File: src/rtl/mult_error_accumulator.sv
// mult_error_accumulator
//
// Error-metric sink for the approximate-multiplier study. Accepts a stream of
// (exact, approximate) signed product pairs over a valid/ready handshake for a
// programmed number of samples and accumulates the exact sum, the approximate
// sum and the per-sample absolute error sum. The absolute difference of the
// two final sums and, optionally, the largest per-sample absolute error are
// also reported.
//
// Optional feature macro: MULT_ERR_MAX_TRACK_EN
//   defined   -> o_max_err tracks the running maximum |approx - exact|
//   undefined -> no max register/comparator; o_max_err is tied to 0
//
// Ports:
//   i_clk, i_rst      clock, synchronous active-high reset
//   i_start           start a run (honoured only when idle)
//   i_n_samples       number of pairs in the run, latched on start
//   i_valid/o_ready   pair handshake; a pair is taken when both are high
//   i_exact/i_approx  signed product pair
//   o_busy            high whenever the block is not idle
//   o_done            one-cycle pulse, results final in this cycle
//   o_count           pairs accepted in the current or last run
//   o_exact_sum       signed sum of i_exact
//   o_approx_sum      signed sum of i_approx
//   o_abs_err_sum     unsigned sum of |i_approx - i_exact|
//   o_sum_diff_abs    unsigned |o_approx_sum - o_exact_sum|
//   o_max_err         unsigned maximum |i_approx - i_exact| (or 0)

module mult_error_accumulator #(
    parameter int PROD_W = 16,
    parameter int CNT_W  = 17,
    parameter int ACC_W  = 40
) (
    input  logic                     i_clk,
    input  logic                     i_rst,
    input  logic                     i_start,
    input  logic [CNT_W-1:0]         i_n_samples,
    input  logic                     i_valid,
    output logic                     o_ready,
    input  logic signed [PROD_W-1:0] i_exact,
    input  logic signed [PROD_W-1:0] i_approx,
    output logic                     o_busy,
    output logic                     o_done,
    output logic [CNT_W-1:0]         o_count,
    output logic signed [ACC_W-1:0]  o_exact_sum,
    output logic signed [ACC_W-1:0]  o_approx_sum,
    output logic [ACC_W-1:0]         o_abs_err_sum,
    output logic [ACC_W-1:0]         o_sum_diff_abs,
    output logic [PROD_W:0]          o_max_err
);

    typedef enum logic [2:0] {IDLE, RUN, DRAIN1, DRAIN2, DONE} state_t;

    state_t                  state;
    logic [CNT_W-1:0]        n_lat;
    logic                    accept;
    logic signed [PROD_W:0]  diff_in;
    logic signed [PROD_W:0]  diff_p0;
    logic                    vld_p0;
    logic [PROD_W:0]         abs_p0;

    function automatic logic signed [ACC_W-1:0] sext(input logic signed [PROD_W-1:0] p);
        return {{(ACC_W-PROD_W){p[PROD_W-1]}}, p};
    endfunction

    // Negating the PROD_W+1 bit difference cannot overflow: the difference of
    // two PROD_W bit values never reaches the most-negative PROD_W+1 code.
    function automatic logic [PROD_W:0] abs_diff(input logic signed [PROD_W:0] d);
        logic [PROD_W:0] u;
        u = d;
        return d[PROD_W] ? -u : u;
    endfunction

    function automatic logic [ACC_W-1:0] abs_acc(input logic signed [ACC_W-1:0] v);
        logic [ACC_W-1:0] u;
        u = v;
        return v[ACC_W-1] ? -u : u;
    endfunction

    assign accept  = i_valid && o_ready;
    assign diff_in = {i_approx[PROD_W-1], i_approx} - {i_exact[PROD_W-1], i_exact};
    assign abs_p0  = abs_diff(diff_p0);

`ifdef MULT_ERR_MAX_TRACK_EN
    logic [PROD_W:0] max_err;
    assign o_max_err = max_err;
`else
    assign o_max_err = '0;
`endif

    always_ff @(posedge i_clk) begin
        if (i_rst) begin
            state          <= IDLE;
            o_ready        <= 1'b0;
            o_busy         <= 1'b0;
            o_done         <= 1'b0;
            vld_p0         <= 1'b0;
            diff_p0        <= '0;
            n_lat          <= '0;
            o_count        <= '0;
            o_exact_sum    <= '0;
            o_approx_sum   <= '0;
            o_abs_err_sum  <= '0;
            o_sum_diff_abs <= '0;
`ifdef MULT_ERR_MAX_TRACK_EN
            max_err        <= '0;
`endif
        end else begin
            o_done <= 1'b0;

            // Stage p0: register the difference of each accepted pair
            vld_p0 <= accept;
            if (accept) begin
                diff_p0      <= diff_in;
                o_count      <= o_count + 1'b1;
                o_exact_sum  <= o_exact_sum + sext(i_exact);
                o_approx_sum <= o_approx_sum + sext(i_approx);
            end

            // Stage p1: accumulate |diff| one cycle behind the sums
            if (vld_p0) begin
                o_abs_err_sum <= o_abs_err_sum + {{(ACC_W-PROD_W-1){1'b0}}, abs_p0};
`ifdef MULT_ERR_MAX_TRACK_EN
                if (abs_p0 > max_err)
                    max_err <= abs_p0;
`endif
            end

            case (state)
                IDLE: begin
                    if (i_start) begin
                        n_lat          <= i_n_samples;
                        o_count        <= '0;
                        o_exact_sum    <= '0;
                        o_approx_sum   <= '0;
                        o_abs_err_sum  <= '0;
                        o_sum_diff_abs <= '0;
`ifdef MULT_ERR_MAX_TRACK_EN
                        max_err        <= '0;
`endif
                        o_busy         <= 1'b1;
                        if (i_n_samples != '0) begin
                            state   <= RUN;
                            o_ready <= 1'b1;
                        end else begin
                            state <= DONE;
                        end
                    end
                end
                RUN: begin
                    if (accept && (o_count + 1'b1 == n_lat)) begin
                        state   <= DRAIN1;
                        o_ready <= 1'b0;
                    end
                end
                DRAIN1: state <= DRAIN2;
                DRAIN2: begin
                    // Sums have been final since the last accept
                    o_sum_diff_abs <= abs_acc(o_approx_sum - o_exact_sum);
                    state          <= DONE;
                end
                DONE: begin
                    o_done <= 1'b1;
                    o_busy <= 1'b0;
                    state  <= IDLE;
                end
                default: begin
                    state   <= IDLE;
                    o_ready <= 1'b0;
                    o_busy  <= 1'b0;
                end
            endcase
        end
    end

endmodule

File: config.mk
export PLATFORM = asap7
export DESIGN_NAME = mult_error_accumulator
export DESIGN_NICKNAME = d
export VERILOG_FILES = /design/src/rtl/mult_error_accumulator.sv
export SDC_FILE = /design/constraint.sdc
export NUM_CORES = 1
export LEC_CHECK = 0
export ABC_CLOCK_PERIOD_IN_PS = 775
export BUFFER_PORTS_ARGS = -buffer_cell BUFx4_ASAP7_75t_R
export CAP_MARGIN = 20
export CORE_ASPECT_RATIO = 1.5
export CORE_MARGIN = 3
export CORE_UTILIZATION = 61
export CORNER = TC
export DETAILED_ROUTE_END_ITERATION = 8
export GPL_TIMING_DRIVEN = 0
export PLACE_DENSITY = 0.8
export SETUP_SLACK_MARGIN = 40.0
export SYNTH_ARGS = -nofsm -noshare
export SYNTH_HDL_FRONTEND = slang
export SYNTH_SLANG_ARGS = --single-unit
File: constraint.sdc
# times in ps, capacitances in fF
create_clock -name i_clk -period 775 [get_ports i_clk]
set_input_delay 0 -clock i_clk [delete_from_list [all_inputs] [get_ports i_clk]]
set_output_delay 0 -clock i_clk [all_outputs]
set_load 1 [all_outputs]
==> flow_metrics.tcl, run 1 <==
set metrics [dict create \
    yosysWarnings 1 \
    synth_top_area_frac 0.205 \
    path_cells "FAx1 > AND2x2 > AO221x1 > AO22x2 > AO221x2 > AO221x1 > AO21x1 > XNOR2x2 > AND5x1 > AND4x1 > BUFx6f > AND5x2 > AND3x1 > AND5x1 > OA21x2" \
    cp.buffers_inverters 1 \
    cts_sinks 218 \
    placementRows 101 \
    synth.avg_cell_area_sq_um 0.118 \
    globalplace.congestion 0.620 \
    final-max-slew-violation-count 0 \
    min_path_type "input port to flip-flop" \
    gr-total-overflow 0 \
    area_growth_pct 13.8 \
    die_x_um 24.4 \
    relSlewSlack 0.689 \
    grt_pass1_vias 23600 \
    worst_pin_slew_ps 99.7 \
    chipHeight_um 33.6 \
    status "completed" \
    yosysSeqAreaShare 0.205 \
    hold_viol 0 \
    critPathRequiredTime_ps 848 \
    cts_root_buf "BUFx8" \
    die_area_sq_um 821 \
    grt_pass1_wl_mm 13.1 \
    wl_per_cell_um 2.85 \
    postCtsSetupRepairBufs 0 \
    htree_levels 1 \
    clk_pin_slew_ps 23 \
    power.density_nw_per_um2 4100 \
    end_kind "flip-flop" \
    seq_area_sq_um 63.6 \
    cts_tree "built" \
    initialDrtViolationCount 629 \
    final_layout_size_suffix_gt1_frac 0.478 \
    dpl.hpwl_mm 7.44 \
    setup_violations 0 \
    cap_viol_max_count 0 \
    synthesis.area_sq_um 310 \
    nFillCells 2747 \
    multi_input_area_sq_um 218 \
    ys_ff_latch 218 \
    first_pass_iters 4 \
    irDropWorstVdd_v 0.00227 \
    nets 3039 \
    io_pins 250 \
    io_buffer_count 216 \
    rsz0062_at_grt "false" \
    clkLatencyLatePin_ps 87 \
    path_max_fanout 9 \
    cts_hold_buf 99 \
    critPathKind "flip-flop to flip-flop" \
    ant_nets 0 \
    track_usage 0.126 \
    syn_inst 2629 \
    ctsResizeCount 0 \
    routed_wl_mm 9.09 \
    crit_slowest_cell "DFFHQNx1" \
    clock_skew_ps 8.78 \
    crit_path_start_kind "flip-flop" \
    power.total_uw 1450 \
    drc 0 \
    initial_core_util 0.620 \
    max_stage_delay_ps 88 \
    cts_buffers 14 \
    path_delay_family "simple AND/OR/NAND/NOR gates" \
    synth.area.top_cells "DFFHQNx1 20%, XNOR2x2 13%, AND2x2 6.3%" \
    fmax_mhz 1540 \
    fin_crit_ps 650 \
    p_leak_uw 0.365 \
    fin_crit_sh 0.839 \
    via_per_inst 8.05 \
    worstPathArrival_ps 723 \
    vias 25700 \
    synth.lib_cells_used.distinct 54 \
    core_sq_um 501 \
    clockBufferDepth 3 \
    grt_max_degree 27 \
    fin_setup_tns_ps 0 \
    n_antenna_cell 0 \
    yosys.area.top_type "DFFHQNx1" \
]
worst register-to-register path, delay by kind of cell (launching register included):
kind	cells	stage delay [ps]
and+or+nand+nor	6	227
AOI/OAI and AO/OA	6	213
DFF	1	88
adders and majority gates	1	50
xor gates and xnor gates	1	35
buffers and inverters	1	23
power by group:
part           switching [uW]  internal [uW]
sequential               12.5            355
clock                     133            164
combinational             384            401
total                     530            920
metal layers:
metal	track usage	up-vias	wire length (um)
M5	0.0405	0	488
M3	0.297	1869	4870
M1	-	9647	-
M6	0	0	0
M4	0.0390	288	1110
M7	0	-	0
M2	0.229	13900	2620
cells in the mapped netlist (all sizes together):
library cell  instances
AND4                 44
OR2                  50
OA33                  1
AO222                 3
DFFHQN              218
AO22                 24
XOR2                 69
MAJ                  69
OA21                 74
NOR2                 54
TIELO                 1
NAND3                 8
OA211                81
OR5                  25
OA222                 2
AO31                 13
OR4                  39
XNOR2               250
AO21                148
AOI221                5
OAI22                36
AO221                21
INV                 286
AND3                170
NOR3                 11
AOI22                 4
AND5                 21
FA                    7
AOI211               14
BUF                 208
NAND2               152
AO211                 6
OA22                  5
AO32                 18
OA31                  7
AND2                223
AOI21                37
OAI21                83
OR3                 142
placed cells by master, fill, tap and decap left out, types with 14 or more instances in the layout:
| cell type | n |
|---|---|
| AND2x2 | 223 |
| AND3x1 | 169 |
| AND4x1 | 43 |
| AND5x1 | 16 |
| AO21x1 | 147 |
| AO221x1 | 20 |
| AO22x1 | 23 |
| AO32x1 | 18 |
| AOI211x1 | 14 |
| AOI21x1 | 37 |
| BUFx2 | 286 |
| BUFx3 | 14 |
| BUFx4 | 218 |
| DFFHQNx1 | 218 |
| INVx1 | 273 |
| MAJx2 | 69 |
| NAND2x1 | 152 |
| NOR2x1 | 54 |
| OA211x2 | 81 |
| OA21x2 | 74 |
| OAI21x1 | 83 |
| OAI22x1 | 36 |
| OR2x2 | 50 |
| OR3x1 | 141 |
| OR4x1 | 39 |
| OR5x1 | 25 |
| TIELOx1 | 17 |
| XNOR2x2 | 249 |
| XOR2x2 | 69 |
registers in the layout, summed over array words and instances (netlist names):
register        cells
o_abs_err_sum      40
n_lat              17
o_count            17
o_sum_diff_abs     40
state               3
o_busy              1
o_done              1
o_approx_sum       40
vld_p0              1
o_exact_sum        40
diff_p0            17
o_ready             1
cell families (layout without fill, tap and decap cells):
kind of cell,after synthesis,in the layout,share of synthesized area
fa+ha+maj,76,76,0.0338
compound gates,582,582,0.223
flops,218,218,0.205
other cells,1,17,0.000141
xor+xnor,319,319,0.165
simple gates,939,939,0.281
buf+inv,494,836,0.0922
layout make-up:
| class | instances | area share |
|---|---|---|
| clock buffers | 21 | 0.0167 |
| plain buffers | 208 | 0.0451 |
| multi-input cells | 1916 | 0.618 |
| repair buffers | 318 | 0.0835 |
| well taps | 202 | 0.0167 |
| flip-flops and latches | 218 | 0.180 |
| inverters | 286 | 0.0360 |
| clock inverters | 3 | 0.00219 |
| tie cells | 17 | 0.00211 |
stage by stage:
| step | utilization | area [sq um] | hold slack, ps | std cells | worst slack (ps) |
|---|---|---|---|---|---|
| after floorplan | - | 311 | 4.61 | 2645 | 171 |
| after global placement | 0.677 | 339 | 44.2 | 3063 | 134 |
| after detailed placement | 0.677 | 339 | 44.4 | 3063 | 127 |
| after CTS | 0.705 | 353 | 0.158 | 3186 | 130 |
| after global routing | 0.705 | 353 | 2.46 | 3189 | 113 |
| final | 0.705 | 353 | 3.41 | 3189 | 125 |
worst paths after layout:
kind | start | slack [ps] | cells past startpoint | end
hold / removal | i_exact[0] | 3 | 6 | diff_p0[0]
hold reg to reg | o_sum_diff_abs[30] | 52 | 1 | o_sum_diff_abs[30]
setup reg to reg | o_approx_sum[1] | 125 | 15 | o_sum_diff_abs[39]
setup / recovery | o_approx_sum[1] | 125 | 15 | o_sum_diff_abs[39]
Power figures use the tool's default switching activity.
==> inputs of run 2 (changes only) <==
--- a/config.mk
+++ b/config.mk
@@ -5,16 +5,17 @@
 export SDC_FILE = /design/constraint.sdc
 export NUM_CORES = 1
 export LEC_CHECK = 0
-export ABC_CLOCK_PERIOD_IN_PS = 775
+export ABC_AREA = 1
+export ABC_CLOCK_PERIOD_IN_PS = 597
 export BUFFER_PORTS_ARGS = -buffer_cell BUFx4_ASAP7_75t_R
 export CAP_MARGIN = 20
 export CORE_ASPECT_RATIO = 1.5
 export CORE_MARGIN = 3
-export CORE_UTILIZATION = 61
+export CORE_UTILIZATION = 55
 export CORNER = TC
 export DETAILED_ROUTE_END_ITERATION = 8
 export GPL_TIMING_DRIVEN = 0
-export PLACE_DENSITY = 0.8
+export PLACE_DENSITY = 0.76
 export SETUP_SLACK_MARGIN = 40.0
 export SYNTH_ARGS = -nofsm -noshare
 export SYNTH_HDL_FRONTEND = slang
==> constraint.sdc (replaced) <==
# times in ps, capacitances in fF
create_clock -name i_clk -period 597 [get_ports i_clk]
set_input_delay 0 -clock i_clk [delete_from_list [all_inputs] [get_ports i_clk]]
set_output_delay 0 -clock i_clk [all_outputs]
set_load 1 [all_outputs]
==> run 2 against run 1 <==
Against the previous run: area after synthesis is 6.4% higher; highest routed layer unchanged; fmax is 21% higher; power is 55% higher; critical endpoint is now o_sum_diff_abs[27]; global-route usage is 1.2 points lower.
==> flow_metrics.tcl, run 2 <==
set metrics [dict create \
    ctsResizeCount 0 \
    yosys.area_share.simple 0.267 \
    end_kind "flip-flop" \
    m4_usage 0.0330 \
    worst_slack_ps 61.4 \
    synth.lib_cells_used.distinct 45 \
    ys_ff_latch 218 \
    crit_path_start_kind "flip-flop" \
    gr-usage-m3 0.275 \
    yosys_most_used_dff "DFFHQNx1" \
    multi_input_area_sq_um 235 \
    setup_violations 0 \
    synth_top_area_frac 0.192 \
    initial_core_util 0.557 \
    swShare 0.454 \
    layout_commonest_cell "INVx1" \
    nets 3425 \
    fin_crit_ps 536 \
    synth_comb_area_leader "compound AO/OA/AOI/OAI gates" \
    placementRows 110 \
    yosysMostFrequentCell "INVx1" \
    synthTopCellsByCount "450 x INVx1, 276 x NAND2x1, 259 x NOR2x1, 238 x AOI21x1, 224 x AO21x1" \
    n_antenna_cell 0 \
    io_pins 250 \
    min_path_type "input port to flip-flop" \
    cap_viol_max_count 0 \
    switchingPower_uw 1020 \
    fin_crit_sh 0.897 \
    chipHeight_um 36.0 \
    max_stage_delay_ps 65 \
    irDropWorstVdd_v 0.00336 \
    htree_levels 1 \
    power.density_nw_per_um2 5970 \
    path_max_fanout 4 \
    worstPathArrival_ps 606 \
    hold_end "o_exact_sum[13]" \
    worstHoldPathCells 4 \
    reg2reg_from "o_exact_sum[0]" \
    async_flop_share 0 \
    synthXorXnorAreaFrac 0.148 \
    critPathRequiredTime_ps 667 \
    rr_endpoint "o_sum_diff_abs[27]" \
    area_growth_pct 14.0 \
    relSlewSlack 0.618 \
    via_per_inst 7.26 \
    yosysWarnings 1 \
    r2r_cells 19 \
    io_buffer_count 231 \
    fin_setup_tns_ps 0 \
    final_cell_mix "450 x INVx1, 276 x NAND2x1, 259 x NOR2x1, 238 x AOI21x1, 233 x BUFx4" \
    post-place-ws_ps 49.0 \
    gr-total-overflow 0 \
    placed_cells 3435 \
    wl_per_cell_um 2.57 \
    path_common_cell "OAI21x1" \
    power_frac_clock 0.160 \
    grt_use_m2 0.205 \
    core_sq_um 593 \
    initialDrtViolationCount 305 \
    synthAdderAreaFrac 0.00631 \
    final-max-slew-violation-count 0 \
    clk_pin_slew_ps 21 \
    dpl.hpwl_mm 7.78 \
    die_x_um 26.0 \
    hold_path_startpoint "i_exact[13]" \
    post-route-util 0.635 \
    hold_viol 0 \
    p_leak_uw 0.375 \
    cts_buffers 14 \
    r2r_slack_ps 61 \
    yosys.area.top_type "DFFHQNx1" \
    seq_area_sq_um 63.6 \
    fin_hold_ws_ps 4.11 \
    critPathKind "flip-flop to flip-flop" \
    synthesis.area_sq_um 330 \
    routed_wl_mm 9.25 \
    grt_pass1_wl_mm 13.7 \
    crit_slowest_cell "DFFHQNx1" \
    drc 0 \
    grt_pass1_vias 24700 \
    first_pass_iters 5 \
    clockBufferDepth 3 \
    synth.avg_cell_area_sq_um 0.111 \
    worst_pin_slew_ps 122 \
    ant_nets 0 \
    globalplace.congestion 0.619 \
    path_cells "INVx3 > NAND2x2 > INVx2 > FAx1 > INVx1 > NOR3x1 > OAI21x1 > OAI21x1 > AOI21x1 > OAI21x1 > XOR2x2 > INVx1 > NAND2x1 > NOR2x1 > NAND2x1 > XOR2x1 > NOR2x1 > OR3x1 > AOI21x1" \
    status "completed" \
    top_usage_layer "M3" \
    synth.area.top_cells "DFFHQNx1 19%, AOI21x1 8.4%, XOR2x2 7.5%" \
    nFillCells 3341 \
    clock_skew_ps 10.3 \
    cts_tree "built" \
    clkLatencyLatePin_ps 89 \
    cts_root_buf "BUFx8" \
    stdcell_count 3593 \
    track_usage 0.114 \
    p_comb_frac 0.618 \
    syn_inst 2968 \
    die_area_sq_um 937 \
    p_int_uw 1230 \
    seq_power_share 0.222 \
    final_layout_size_suffix_gt1_frac 0.399 \
    fmax_mhz 1870 \
    grt_max_degree 25 \
    yosysSeqAreaShare 0.192 \
    cts_sinks 218 \
    vias 26100 \
    rsz0062_at_grt "false" \
    synth_compound_area_frac 0.291 \
]
==> run 2: cell types whose count changed in the layout (fill, tap and decap cells not counted), moves of 77 or more <==
cell,delta
OR3x1,-116
XNOR2x2,-105
AO21x1,+77
INVx1,+177
AOI21x1,+201
OA21x2,+145
XOR2x2,+86
NOR2x1,+205
NAND2x1,+124
AND3x1,-124
==> run 2: critical path, delay by kind of cell (launching register included) <==
| family | cells | cell delay (ps) |
|---|---|---|
| AO/OA/AOI/OAI | 5 | 111 |
| XOR/XNOR | 2 | 67 |
| adder cells (fa/ha/maj) | 1 | 23 |
| buffers and inverters | 4 | 89 |
| AND/OR/NAND/NOR | 7 | 158 |
| flip-flops | 1 | 65 |
==> run 2: per-layer routing <==
layer	routed length, um	vias to the layer above
M1	-	10200
M2	2840	14300
M3	5110	1379
M4	874	211
M5	420	0
M6	0	0
M7	0	-
==> run 2: layout make-up <==
| cell class | count | area share |
|---|---|---|
| plain buffers | 125 | 0.0270 |
| clock inverters | 3 | 0.00139 |
| inverters | 477 | 0.0569 |
| well taps | 220 | 0.0170 |
| tie cells | 17 | 0.00197 |
| repair buffers | 365 | 0.0885 |
| flip-flops and latches | 218 | 0.169 |
| clock buffers | 21 | 0.0140 |
| multi-input cells | 2147 | 0.624 |
==> run 2: logic make-up after synthesis <==
group / count (synthesis)
AOI/OAI and AO/OA: 900
xor gates and xnor gates: 304
adders and majority gates: 12
buffers and inverters: 602
DFF: 218
other: 1
and+or+nand+nor: 931
==> run 2: metrics by stage <==
step | instance area, sq um | power, uW
2_1_floorplan | 331 | 1690
3_3_place_gp | 361 | 1860
3_5_place_dp | 361 | 1870
4_1_cts | 377 | 2240
5_1_grt | 377 | 2320
6_report | 377 | 2250
==> run 2: worst max-delay path by stage <==
stage / startpoint / end / slack [ps] / depth (start not counted)
3_5_place_dp: o_exact_sum[1] / o_sum_diff_abs[37] / 49 / 19
3_3_place_gp: o_exact_sum[1] / o_sum_diff_abs[27] / 53 / 18
4_1_cts: o_exact_sum[0] / o_sum_diff_abs[37] / 45 / 20
5_1_grt: o_exact_sum[0] / o_sum_diff_abs[37] / 44 / 20
6_report: o_exact_sum[0] / o_sum_diff_abs[27] / 61 / 19
2_1_floorplan: o_exact_sum[0] / o_sum_diff_abs[27] / 93 / 20
==> run 2: timing repair <==
action / in CTS / in global routing
setup buffers: 0 / 1
hold buffers: 133 / 0
hold endpoints to repair: 58 / 0
endpoints found under the setup margin: 0 / 14
==> run 2: power by group through the flow <==
stage / registers [uW] / logic [uW] / clock network, uW
after floorplan: 510 / 1180 / 0
after global placement: 514 / 1340 / 0
after detailed placement: 515 / 1360 / 0
after CTS: 500 / 1380 / 359
after global routing: 500 / 1450 / 371
final: 499 / 1390 / 359
==> inputs of run 3 (changes only) <==
--- a/config.mk
+++ b/config.mk
@@ -15,6 +15,7 @@
 export CORNER = TC
 export DETAILED_ROUTE_END_ITERATION = 8
 export GPL_TIMING_DRIVEN = 0
+export HOLD_SLACK_MARGIN = 5.0
 export PLACE_DENSITY = 0.76
 export SETUP_SLACK_MARGIN = 40.0
 export SYNTH_ARGS = -nofsm -noshare
==> run 3 against run 2 <==
Against the previous run: non-clock buffer count is 13 higher; core utilization is 0.16 points higher; setup slack better by 0.13 ps; via count is 0.71% higher; final area is 0.25% higher; sequential power hardly changed; critical endpoint unchanged.
==> flow_metrics.tcl, run 3 (same netlist as run 2, synthesis figures left out) <==
set metrics [dict create \
    power.total_uw 2250 \
    fmax_mhz 1870 \
    final_cell_mix "450 x INVx1, 276 x NAND2x1, 259 x NOR2x1, 245 x BUFx2, 238 x AOI21x1" \
    path_max_fanout 4 \
    first_pass_iters 4 \
    n_antenna_cell 0 \
    track_usage 0.115 \
    r2r_slack_ps 62 \
    end_kind "flip-flop" \
    grt_pass1_wl_mm 13.7 \
    dpl.hpwl_mm 7.78 \
    initialDrtViolationCount 311 \
    nFillCells 3343 \
    setup_violations 0 \
    clk_pin_slew_ps 22 \
    relSlewSlack 0.621 \
    final_layout_size_suffix_gt1_frac 0.401 \
    ant_nets 0 \
    hold_path_startpoint "i_exact[5]" \
    clockBufferDepth 3 \
    via_per_inst 7.29 \
    fin_crit_sh 0.897 \
    layout_commonest_cell "INVx1" \
    routed_wl_mm 9.28 \
    reg2reg_from "o_exact_sum[0]" \
    hold_end "o_exact_sum[5]" \
    power.density_nw_per_um2 5960 \
    placementRows 110 \
    worstPathArrival_ps 606 \
    cts_root_buf "BUFx8" \
    crit_path_start_kind "flip-flop" \
    worstHoldPathCells 5 \
    cap_viol_max_count 0 \
    fin_setup_tns_ps 0 \
    critPathRequiredTime_ps 667 \
    clkLatencyLatePin_ps 88 \
    rr_endpoint "o_sum_diff_abs[27]" \
    die_x_um 26.0 \
    crit_slowest_cell "DFFHQNx1" \
    post-route-util 0.636 \
    vias 26300 \
    critical_path.startpoint "o_exact_sum[0]" \
    seq_area_sq_um 63.6 \
    status "completed" \
    nets 3438 \
    cts_tree "built" \
    irDropWorstVdd_v 0.00337 \
    io_buffer_count 231 \
    htree_levels 1 \
    critPathKind "flip-flop to flip-flop" \
    fin_crit_ps 535 \
    path_cells "INVx3 > NAND2x2 > INVx2 > FAx1 > INVx1 > NOR3x1 > OAI21x1 > OAI21x1 > AOI21x1 > OAI21x1 > XOR2x2 > INVx1 > NAND2x1 > NOR2x1 > NAND2x1 > XOR2x1 > NOR2x1 > OR3x1 > AOI21x1" \
    p_leak_uw 0.376 \
    drc 0 \
    max_stage_delay_ps 65 \
    gr-total-overflow 0 \
    die_area_sq_um 937 \
    clock_skew_ps 9.97 \
    path_common_cell "OAI21x1" \
    io_pins 250 \
    cts_buffers 14 \
    final-max-slew-violation-count 0 \
    globalplace.congestion 0.619 \
    core_sq_um 593 \
    initial_core_util 0.557 \
    hold_viol 0 \
    area_growth_pct 14.3 \
    grt_max_degree 25 \
    min_path_type "input port to flip-flop" \
    chipHeight_um 36.0 \
    r2r_cells 19 \
    wl_per_cell_um 2.57 \
    ctsResizeCount 0 \
    fin_hold_ws_ps 9.07 \
    cts_sinks 218 \
    multi_input_area_sq_um 235 \
    rsz0062_at_grt "false" \
    grt_pass1_vias 24800 \
    worst_pin_slew_ps 121 \
]
## run 3: cell count changes in the layout (fill, tap and decap cells not counted)
cell	previous run	this run
BUFx2	232	245
## run 3: cell type report
type / instances / area share
multi-input combinational: 2147 / 0.623
sequential: 218 / 0.168
timing repair buffer: 378 / 0.0908
inverter: 477 / 0.0567
buffer: 125 / 0.0269
tap: 220 / 0.0170
clock buffer: 21 / 0.0140
tie: 17 / 0.00197
clock inverter: 3 / 0.00139
## run 3: per-stage QoR
stage | instances | setup slack, ps | area, sq um
after floorplan | 2984 | 93.0 | 331
after global placement | 3435 | 53.4 | 361
after detailed placement | 3435 | 49.0 | 361
after CTS | 3605 | 45.1 | 378
after global routing | 3606 | 44.1 | 378
final | 3606 | 61.6 | 378
## run 3: power by group
part	switching (uW)	internal, uW	leakage, uW	total, uW
Combinational	826	568	0.319	1390
Sequential	26.3	473	0.0481	499
Clock	171	188	0.00852	359
Total	1020	1230	0.376	2250
## run 3: timing repair
| item | 4_1_cts | 5_1_grt |
|---|---|---|
| setup endpoints to repair | 0 | 14 |
| hold buffers | 146 | 0 |
| endpoints found under the hold margin | 69 | 0 |
| setup buffers | 0 | 1 |
## run 3: how the worst max path moves through the flow
stage                         end  slack, ps  depth (start not counted)
4_1_cts        o_sum_diff_abs[37]         45                         20
3_3_place_gp   o_sum_diff_abs[27]         53                         18
2_1_floorplan  o_sum_diff_abs[27]         93                         20
6_report       o_sum_diff_abs[27]         62                         19
5_1_grt        o_sum_diff_abs[37]         44                         20
3_5_place_dp   o_sum_diff_abs[37]         49                         19
## run 3: critical path: cells and delay by family, from the launching register on
family | cells | cell delay, ps
AND/OR/NAND/NOR | 7 | 158
AO/OA/AOI/OAI | 5 | 111
buffers and inverters | 4 | 88
XOR/XNOR | 2 | 67
flip-flops | 1 | 65
adder cells (fa/ha/maj) | 1 | 23
## run 3: layer usage
layer  part of all wire  wire length (um)  vias up  GRT usage
M1                    -                 -    10300          -
M2                 0.30              2800    14400      0.205
M3                 0.55              5140     1427      0.277
M4                0.098               911      229     0.0333
M5                0.045               422        2     0.0323
M6                    0                 0        0          0
M7                    0                 0        -          0
